## src/rtl/lifo_pkg.sv

```systemverilog
// ============================================================================
// Module      : lifo_pkg
// Description : Shared constants and types for the LIFO pop-to-stream block.
// Revision    : 1.0 - initial release
// ============================================================================
`default_nettype none

package lifo_pkg;

  localparam int LIFO_WIDTH = 32;
  localparam int CNT_W      = 16;

  typedef logic [1:0] occ_t;

endpackage

`default_nettype wire

```

## src/rtl/lifo_out_buf.sv

```systemverilog
// ============================================================================
// Module      : lifo_out_buf
// Description : Two-entry FIFO holding popped words until the stream takes
//               them; head and occupancy come straight from registers.
// Revision    : 1.0 - initial release
// ============================================================================
`default_nettype none

module lifo_out_buf
  import lifo_pkg::*;
#(
  parameter int WIDTH = LIFO_WIDTH
) (
  input  logic             clk,
  input  logic             rst_n,
  input  logic             wr,
  input  logic [WIDTH-1:0] wdata,
  input  logic             rd,
  output logic [WIDTH-1:0] head,
  output occ_t             occ
);

  logic [WIDTH-1:0] r_mem [2];
  logic             r_wptr;
  logic             r_rptr;
  occ_t             r_occ;

  // The caller guarantees wr only when not full (or reading) and rd only when
  // not empty, so a write into a full buffer always lands on the departing head.
  always_ff @(posedge clk or negedge rst_n) begin
    if (!rst_n) begin
      r_mem[0] <= '0;
      r_mem[1] <= '0;
      r_wptr   <= 1'b0;
      r_rptr   <= 1'b0;
      r_occ    <= '0;
    end else begin
      if (wr) begin
        r_mem[r_wptr] <= wdata;
        r_wptr        <= ~r_wptr;
      end
      if (rd) begin
        r_rptr <= ~r_rptr;
      end
      case ({wr, rd})
        2'b10:   r_occ <= r_occ + 2'd1;
        2'b01:   r_occ <= r_occ - 2'd1;
        default: r_occ <= r_occ;
      endcase
    end
  end

  assign head = r_mem[r_rptr];
  assign occ  = r_occ;

endmodule

`default_nettype wire

```

## src/rtl/lifo_pop_stream.sv

```systemverilog
// ============================================================================
// Module      : lifo_pop_stream
// Description : Pops words off a LIFO and presents them as a valid/ready
//               stream through a two-entry registered buffer.
//               Optional macro LIFO_POP_STREAM_CNT_EN adds a 16-bit pop_cnt.
// Revision    : 1.0 - initial release
// ============================================================================
`default_nettype none

module lifo_pop_stream
  import lifo_pkg::*;
#(
  parameter int WIDTH     = LIFO_WIDTH,
  parameter int BUF_DEPTH = 2
) (
  input  logic             clk,
  input  logic             rst_n,
  input  logic             en,
  input  logic             lifo_empty,
  input  logic             lifo_push,
  input  logic [WIDTH-1:0] lifo_data,
  output logic             lifo_pop,
  output logic             m_valid,
  input  logic             m_ready,
  output logic [WIDTH-1:0] m_data,
  output occ_t             occ
`ifdef LIFO_POP_STREAM_CNT_EN
  ,
  output logic [CNT_W-1:0] pop_cnt
`endif
);

  localparam occ_t C_FULL = occ_t'(BUF_DEPTH);

  logic w_space;
  logic w_xfer;

  assign w_xfer  = m_valid & m_ready;
  assign w_space = (occ < C_FULL) | ((occ == C_FULL) & w_xfer);

  // Push wins at the stack, so a pop alongside it would be silently dropped.
  assign lifo_pop = rst_n & en & ~lifo_empty & ~lifo_push & w_space;
  assign m_valid  = (occ != 2'd0);

  lifo_out_buf #(
    .WIDTH (WIDTH)
  ) u_out_buf (
    .clk   (clk),
    .rst_n (rst_n),
    .wr    (lifo_pop),
    .wdata (lifo_data),
    .rd    (w_xfer),
    .head  (m_data),
    .occ   (occ)
  );

`ifdef LIFO_POP_STREAM_CNT_EN
  logic [CNT_W-1:0] r_pop_cnt;

  always_ff @(posedge clk or negedge rst_n) begin
    if (!rst_n) begin
      r_pop_cnt <= '0;
    end else if (lifo_pop) begin
      r_pop_cnt <= r_pop_cnt + CNT_W'(1);
    end
  end

  assign pop_cnt = r_pop_cnt;
`endif

endmodule

`default_nettype wire

```

## config.mk

```make
export PLATFORM = asap7
export DESIGN_NAME = lifo_pop_stream
export DESIGN_NICKNAME = d
export VERILOG_FILES = /design/src/rtl/lifo_pkg.sv /design/src/rtl/lifo_out_buf.sv /design/src/rtl/lifo_pop_stream.sv
export SDC_FILE = /design/constraint.sdc
export NUM_CORES = 1
export LEC_CHECK = 0
export BUFFER_PORTS_ARGS = -buffer_cell BUFx4_ASAP7_75t_R
export CAP_MARGIN = 15
export CORE_ASPECT_RATIO = 0.75
export CORE_MARGIN = 1
export CORE_UTILIZATION = 52
export CORNER = TC
export DETAILED_ROUTE_END_ITERATION = 10
export GPL_ROUTABILITY_DRIVEN = 0
export HOLD_SLACK_MARGIN = 12.0
export PLACE_DENSITY = 0.76
export SLEW_MARGIN = 5
export SYNTH_ARGS = -nofsm -noshare
export SYNTH_HDL_FRONTEND = slang
export SYNTH_SLANG_ARGS = --single-unit
export TNS_END_PERCENT = 20
```

## constraint.sdc

```tcl
# times in ps, capacitances in fF
create_clock -name clk -period 200 [get_ports clk]
set_clock_uncertainty 10 [all_clocks]
set_input_delay 10 -clock clk [delete_from_list [all_inputs] [get_ports clk]]
set_output_delay 10 -clock clk [all_outputs]
set_load 0.5 [all_outputs]
```

==> results of run 1 <==
-- state kept, by name (all words and copies together), names as in the netlist --
name / cells
u_out_buf.occ: 2
u_out_buf.r_mem: 64
u_out_buf.r_rptr: 1
u_out_buf.r_wptr: 1
-- routing by layer --
layer	vias up	share of wire, %
M1	1766	-
M2	2536	36
M3	392	48
M4	60	13
M5	0	3.0
M6	0	0
M7	-	0
-- synthesized netlist by cell type, drive strengths merged --
| master | n | area, sq um |
|---|---|---|
| OA21 | 97 | 9.90 |
| INV | 71 | 3.11 |
| DFFASRHQN | 68 | 25.8 |
| OR5 | 64 | 7.46 |
| BUF | 43 | 4.34 |
| NAND2 | 34 | 3.03 |
| OR3 | 3 | 0.262 |
| AND2 | 2 | 0.175 |
| AND5 | 2 | 0.583 |
| OA211 | 2 | 0.233 |
| OR2 | 2 | 0.262 |
| XNOR2 | 2 | 0.321 |
| AND4 | 1 | 0.102 |
| AO21 | 1 | 0.102 |
| AOI21 | 1 | 0.117 |
| AOI221 | 1 | 0.204 |
| NOR2 | 1 | 0.0875 |
| OR4 | 1 | 0.102 |
| TIEHI | 1 | 0.0437 |
-- metrics by stage --
step                total power (uW)  setup WS, ps  setup TNS, ps  util [%]  instances
floorplan                       1530         -19.6          -1133         -        464
CTS                             2270         -70.1          -3797      71.6        688
finish                          2270         -69.9          -3931      71.8        690
global placement                1900         -14.3           -841      63.8        590
global route                    2350         -78.4          -4436      71.8        690
detailed placement              1910         -18.9          -1117      63.8        590
-- what timing repair did --
item                                   in CTS  in global routing
gates resized for setup                    12                  2
setup buffers                               5                  2
pin swaps                                  20                 37
endpoints found under the hold margin     135                  0
hold buffers                               76                  0
cloned                                      1                  0
setup endpoints to repair                 103                104
-- worst max-delay path by stage --
| stage | to | cells after the start |
|---|---|---|
| 2_1_floorplan | u_out_buf.r_mem[11] | 4 |
| 3_3_place_gp | u_out_buf.r_mem[44] | 4 |
| 3_5_place_dp | u_out_buf.r_mem[45] | 4 |
| 4_1_cts | m_data[15] | 5 |
| 5_1_grt | m_data[16] | 5 |
| 6_report | m_data[15] | 5 |
-- where the power goes --
| part | switching, uW | leakage, uW | internal [uW] |
|---|---|---|---|
| Combinational | 448 | 0.0433 | 698 |
| Clock | 144 | 0.00241 | 165 |
| Sequential | 111 | 0.0124 | 708 |
-- final cells by class --
class / instances / area share, %
Sequential cell: 68 / 33.8
Multi-Input combinational cell: 214 / 30.1
Timing Repair Buffer: 187 / 23.1
Inverter: 71 / 4.13
Tie cell: 68 / 3.90
Tap cell: 66 / 2.52
Clock buffer: 14 / 2.29
Clock inverter: 2 / 0.210
-- worst max-delay path: stages, from the launching register on --
cell and delay (ps):
DFFASRHQNx1_ASAP7_75t_R 67, BUFx6f_ASAP7_75t_R 31, BUFx6f_ASAP7_75t_R 27, NAND2x1_ASAP7_75t_R 14, OA21x2_ASAP7_75t_R 22, BUFx4_ASAP7_75t_R 22
-- kinds of logic after synthesis --
logic type | after synthesis | share of synthesized area [%]
DFF | 68 | 45.9
other | 1 | 0.0778
buffers and inverters | 114 | 13.3
AOI/OAI and AO/OA | 102 | 18.8
and+or+nand+nor | 110 | 21.5
xor gates and xnor gates | 2 | 0.571
==> results summary, run 1 <==
The post-detailed-route via-to-cell ratio is 6.89. The class of the tightest hold or removal check is in2reg. The number of instances in the synthesized netlist came out at 397. The power per cell area is 29800 nW/um^2. The internal reg-to-reg setup slack is -31 ps.

The M4 routing resource usage after global routing is 3.63%. M2 is the most crowded layer. The placed instances occupy a cell area of 67.8 sq um. The initialized floorplan defines 33 standard-cell rows. The routed length on M3 came out at between 500 and 600 um.

The count of max-cap constraint violations is 0. The routed wire length came out at 1250 um. For the finished layout, the period the worst path requires is 270 ps. The pre-antenna-repair detailed-routing pass consisted of 4 iterations. The hold path startpoint is en. The top cell types in the final layout, fill and taps aside, are OA21x2_ASAP7_75t_R, BUFx4_ASAP7_75t_R, BUFx2_ASAP7_75t_R. The sequential cell area in the final layout is 25.8 sq um. The vertical extent of the die came out at between 10 and 15 um. The M3 track demand over resource came out at 19.8%. The post-synth design cell area came out at around 56 sq um. The wire length on M2 is 449 um.

The count of endpoints failing hold in the final timing report is 0. CTS placed an instance of BUFx4_ASAP7_75t_R at the clock tree root. The via count is 4754. The largest net degree at the start of global routing is 53.

The overall track demand over capacity in global routing is 10.3%. The number of filler instances in the final layout came out at between 400 and 500. At the worst endpoint, the required time is 180 ps.

The depth of the most critical reg-to-reg path came out at 5. The worst setup path is of the reg2out kind. The number of sinks handled by clock tree synthesis came out at 68.

Static timing analysis puts the maximum clock frequency at 3710 MHz. Leaving out fill and tap cells, the most frequent cell in the layout is OA21x2_ASAP7_75t_R. The post-CTS clock slew at the launch and capture registers of the worst setup and hold paths is between 20 and 25 ps. After synthesis the netlist holds a flip-flop and latch count of 68.

The M4 wirelength from detailed routing came out at 163 um. The width of the die is 14.0 um. The path with the worst hold slack has its endpoint at u_out_buf.occ[0].

The maximum net fanout on the critical path came out at 13. After the last flow step, the layout net total stands at 657. The leakage dissipation is 0.0581 uW. For the worst-skew pair, the clock arrives at the later sink with an insertion delay of 62 ps. The reg-to-reg endpoint is u_out_buf.r_mem[21]. The area of all placed cells without fillers came out at 76.3 sq um. The area of the core is roughly 110 sq um. Cells with a size suffix above 1 make up 50.6% of the layout. During I/O placement, the number of pins put on the boundary was 74. The per-instance average area after synthesis came out at 0.142 sq um. The first global-routing pass estimated 2070 um of wire. The H-tree was split into 3 levels. The number of clock buffers added by TritonCTS is 9.

Setup repair after global routing could not meet its margin everywhere. Across all hold checks on the routed design, the worst slack comes to about 18 ps. The via count of the first global-routing pass came out at 4380. The final-report max-slew violation count is 0. For the pin with the worst max-slew slack, the measured transition is 163 ps. The mean routed wirelength per cell came out at around 1.8 um. The placed wire-length estimate is approximately 800 um. The checks that failed: setup timing. For this run, design rule violations remaining after detail routing come to 0. The yosys synthesis warning count came out at 1. The overall overflow remaining after global route came out at 0.

Compared with the post-synthesis result, the final layout area differs by 35.8%. For this block, the initial DRC count from the detailed router was between 90 and 100. The number of instances on the worst hold path is 4.

The worst setup path is launched from a flip-flop. Across the VDD grid, the largest voltage drop is 0.00747 V. The setup slack after layout is -69.9 ps. The timing startpoint of the critical path is u_out_buf.r_rptr.

The die covers 154 sq um. The arrival time of data at the critical path endpoint came out at between 200 and 250 ps. For this run, the register share of the synthesized area comes to 45.9%. In this run the remaining antenna-violating nets after routing total 0. For this configuration, the core starts out at a cell density of between 50% and 60%. The setup-violating endpoint count in the final report came out at 102.

The number of antenna repair diodes is 0. The number of distinct standard cells referenced by the synthesized netlist came out at 23. The flow ran to the end, but the final reports show violations. The fraction of the cycle the final worst path needs is 135%. The number of buffers added on ports came out at 73. The worst setup path is captured at a primary output. The longest clock path from root to sink contains 2 buffers. In this run the tightest slew margin relative to its limit is approximately 49%. The CTS tree is built. In this run the critical register-to-register path is launched from u_out_buf.occ[0]. The multi-input logic area is 23.0 sq um. The M2 global-route usage is 24.6%.
(Power assumes the default switching activity.)
==> run 2: changes to the inputs <==
--- a/config.mk
+++ b/config.mk
@@ -8,13 +8,12 @@
 export BUFFER_PORTS_ARGS = -buffer_cell BUFx4_ASAP7_75t_R
 export CAP_MARGIN = 15
 export CORE_ASPECT_RATIO = 0.75
-export CORE_MARGIN = 1
-export CORE_UTILIZATION = 52
+export CORE_UTILIZATION = 47
 export CORNER = TC
 export DETAILED_ROUTE_END_ITERATION = 10
 export GPL_ROUTABILITY_DRIVEN = 0
 export HOLD_SLACK_MARGIN = 12.0
-export PLACE_DENSITY = 0.76
+export PLACE_DENSITY = 0.7
 export SLEW_MARGIN = 5
 export SYNTH_ARGS = -nofsm -noshare
 export SYNTH_HDL_FRONTEND = slang
==> results summary, run 2 (synthesis results as in run 1) <==
The internal reg-to-reg setup slack is -33 ps (was -31 ps). The number of buffers added on ports is 73 (unchanged). The overall track demand over capacity in global routing came out at 9.68% (was 10.3%). The placed wire-length estimate is 778 um (was 803 um). The flip-flop count of the largest register, all copies and words added is 64 (unchanged).

The number of sinks handled by clock tree synthesis came out at 68 (unchanged). The largest net degree at the start of global routing was 70 (was 53). Failing checks: setup timing (unchanged). The depth of the most critical reg-to-reg path is 5 (unchanged). The fmax is 3810 MHz (was 3710 MHz). The startpoint of the worst-slack reg-to-reg timing path is u_out_buf.occ[1] (was u_out_buf.occ[0]). The post-route antenna net violation count is 0 (unchanged).

The layout overhead on the synthesized area is 40.4% (was 35.8%). The fraction of the cycle the final worst path needs is 131% (was 135%). The critical-path cell with the highest stage delay is DFFASRHQNx1_ASAP7_75t_R (unchanged). The data required time of the worst path came out at 180 ps (about the same).

The number of filler instances in the final layout is 569 (was 490). The power per cell area is 31400 nW/um^2 (was 29800 nW/um^2). The part of the total power dissipated in sequential elements is 34.2% (was 36.0%). The number of antenna repair diodes came out at 0 (unchanged). The clock insertion delay at the later pin of the skew report came out at 63 ps (was 62 ps). The H-tree level count came out at 3 (unchanged).

The cell repeated most along the worst path is BUFx6f_ASAP7_75t_R (unchanged). The mean routed wirelength per cell came out at 1.90 um (was 1.81 um). The M4 wirelength from detailed routing came to 201 um (was 163 um).

The total die area is 168 sq um (was 154 sq um). The setup-violating endpoint count in the final report came to 102 (unchanged). The width of the die is 14.6 um (was 14.0 um).

The path type of the worst setup path is reg2out (unchanged). The internal power summed over all cells came out at 1650 uW (was 1570 uW). The reg-to-reg endpoint was u_out_buf.r_mem[20] (was u_out_buf.r_mem[21]). The maximum root-to-sink buffer count is 2 (unchanged).

The post-CTS clock slew at the launch and capture registers of the worst setup and hold paths came out at 24 ps (was 22 ps). The terminating pin of the worst hold path is u_out_buf.occ[0] (unchanged). The maximum net fanout on the critical path is 8 (was 13). The post-detailed-route via-to-cell ratio is 6.93 (was 6.89).

The count of buffering cells on the critical path with inverters included is 3 (unchanged). The register with the highest flop count is u_out_buf.r_mem (unchanged). The net switching component of the power is 823 uW (was 703 uW).

The critical path's top delay family is buffers and inverters (unchanged). The portion of total power attributed to the clock network came out at 11.4% (was 13.6%). The share of final-layout standard cells stronger than drive strength 1 came out at 54.5% (was 50.6%). The maximum VDD drop came out at 0.00817 V (was 0.00747 V). The global-route wire length before repair is 2110 um (was 2070 um).

The time the final worst path needs with I/O delays and setup came to 263 ps (was 270 ps). The multi-input logic area is 24.6 sq um (was 23.0 sq um). The count of endpoints failing hold in the final timing report is 0 (unchanged). The top-level I/O count came out at 74 (unchanged).

The via count came out at 4755 (was 4754). The wire length on M2 came to 455 um (was 449 um). The total power of the final layout came out at 2480 uW (was 2270 uW). The starting density of the core came out at 48.7% (was 52.9%). The number of DRC violations after detailed-routing iteration 0 is 108 (was 99). The sequential cell area in the final layout is 25.8 sq um (unchanged). The category of the worst setup path launch point is a flip-flop (unchanged). The post-placement setup slack is -16.8 ps (was -18.9 ps). The final-report max-slew violation count is 0 (unchanged).

The category of the worst setup path capture point is a primary output (unchanged). RSZ-0062 raised after global routing: true (unchanged). The number of search-and-repair iterations in the first detailed-routing pass is 4 (unchanged). The leading cell type in the layout, fill and taps excluded is OA21x2_ASAP7_75t_R (unchanged). The routed length on M3 is 601 um (was 595 um).

The setup slack after layout came out at -62.6 ps (was -69.9 ps). The routed wire length was 1300 um (was 1250 um). The leakage dissipation came out at 0.0621 uW (was 0.0581 uW). The delay of the slowest cell on the worst path is 63 ps (was 67 ps). The class of the tightest hold or removal check is in2reg (unchanged). The count of max-cap constraint violations came out at 0 (unchanged). The TritonCTS buffer count came to 9 (unchanged). The vertical extent of the die is 11.5 um (was 11.0 um). The number of instances on the worst hold path came out at 5 (was 4). The arrival time of data at the critical path endpoint came out at 243 ps (was 250 ps).

The via count of the first global-routing pass came out at 4351 (was 4380). The overall overflow remaining after global route came out at 0 (unchanged). The area of the core was 116 sq um (was 106 sq um). The CTS tree is built (unchanged). The root buffer cell was BUFx4_ASAP7_75t_R (unchanged). The part of the power in combinational logic came out at 54.4% (was 50.4%). Run status: finished, violations left (unchanged).

The final net count came out at 651 (was 657). The transition at the pin with the smallest max-transition slack came to 181 ps (was 163 ps). Commonest cells after routing, fill and taps aside: OA21x2_ASAP7_75t_R, BUFx2_ASAP7_75t_R, INVx1_ASAP7_75t_R, DFFASRHQNx1_ASAP7_75t_R, TIEHIx1_ASAP7_75t_R (was OA21x2_ASAP7_75t_R, BUFx4_ASAP7_75t_R, BUFx2_ASAP7_75t_R). The switching portion of total power is 33.3% (was 30.9%). The worst slew margin relative to its limit is 43.4% (was 49.2%). The DRC violation count after routing came out at 0 (unchanged). The hold path startpoint is m_ready (was en). Cell Chain, Critical Path: BUFx6f > BUFx12f > NAND2x2 > OA21x2 > BUFx6f (was BUFx6f > BUFx6f > NAND2x1 > OA21x2 > BUFx4).

The number of core rows is 34 (was 33). The final total negative setup slack came out at -3862 ps (was -3931 ps). The timing startpoint of the critical path is u_out_buf.r_rptr (unchanged).
run 2: cell count changes in the layout (fill, tap and decap cells not counted), sizes merged:
cell,change
BUF,-9
INV,+3
run 2: repair_timing:
action / 4_1_cts / 5_1_grt
pin swaps: 46 / 26
resized for setup: 110 / 2
cloned: 6 / 0
setup endpoints to repair: 102 / 103
hold endpoints to repair: 135 / 1
setup buffers: 5 / 0
hold buffers: 72 / 1
run 2: worst reg2reg max path, delay by kind of cell, from the launching register on:
family	cells	stage delay [ps]
simple gates	1	41
flops	1	67
compound gates	2	46
buf+inv	2	52
run 2: area by class of cell:
type                       instances  share of cell area [%]
multi-input combinational        214                    31.1
sequential                        68                    32.7
inverter                          71                    4.01
timing repair buffer             181                    23.8
clock buffer                      11                    1.61
tap                               68                    2.51
tie                               68                    3.77
clock inverter                     5                   0.536
run 2: how the worst max path moves through the flow:
stage                           to  slack, ps  cells past startpoint
2_1_floorplan  u_out_buf.r_mem[11]        -20                      4
3_3_place_gp   u_out_buf.r_mem[15]        -13                      4
3_5_place_dp   u_out_buf.r_mem[15]        -17                      4
4_1_cts                 m_data[13]        -62                      5
5_1_grt                 m_data[17]        -70                      5
6_report                m_data[11]        -63                      5
run 2: power groups by stage:
stage | combinational, uW | sequential [uW] | clock, uW
floorplan | 715 | 816 | 0
global placement | 1050 | 827 | 0
detailed placement | 1050 | 829 | 0
CTS | 1350 | 845 | 284
global route | 1400 | 857 | 297
finish | 1350 | 846 | 281
run 2: metrics by stage:
step	area (sq um)	cells	hold WS, ps	util [%]
6_report	78.9	686	15.5	68.3
5_1_grt	78.9	686	13.0	68.3
4_1_cts	78.8	685	12.7	68.2
3_5_place_dp	67.0	586	32.4	58.0
3_3_place_gp	67.0	586	32.4	58.0
2_1_floorplan	59.2	464	-21.2	-
run 2: per-layer routing:
metal / global-route usage (%) / part of all wire, % / up-vias
M1: - / - / 1754
M6: 0 / 0 / 0
M5: 2.34 / 3.3 / 0
M7: 0 / 0 / -
M3: 18.0 / 46 / 435
M4: 3.65 / 15 / 47
M2: 23.8 / 35 / 2519
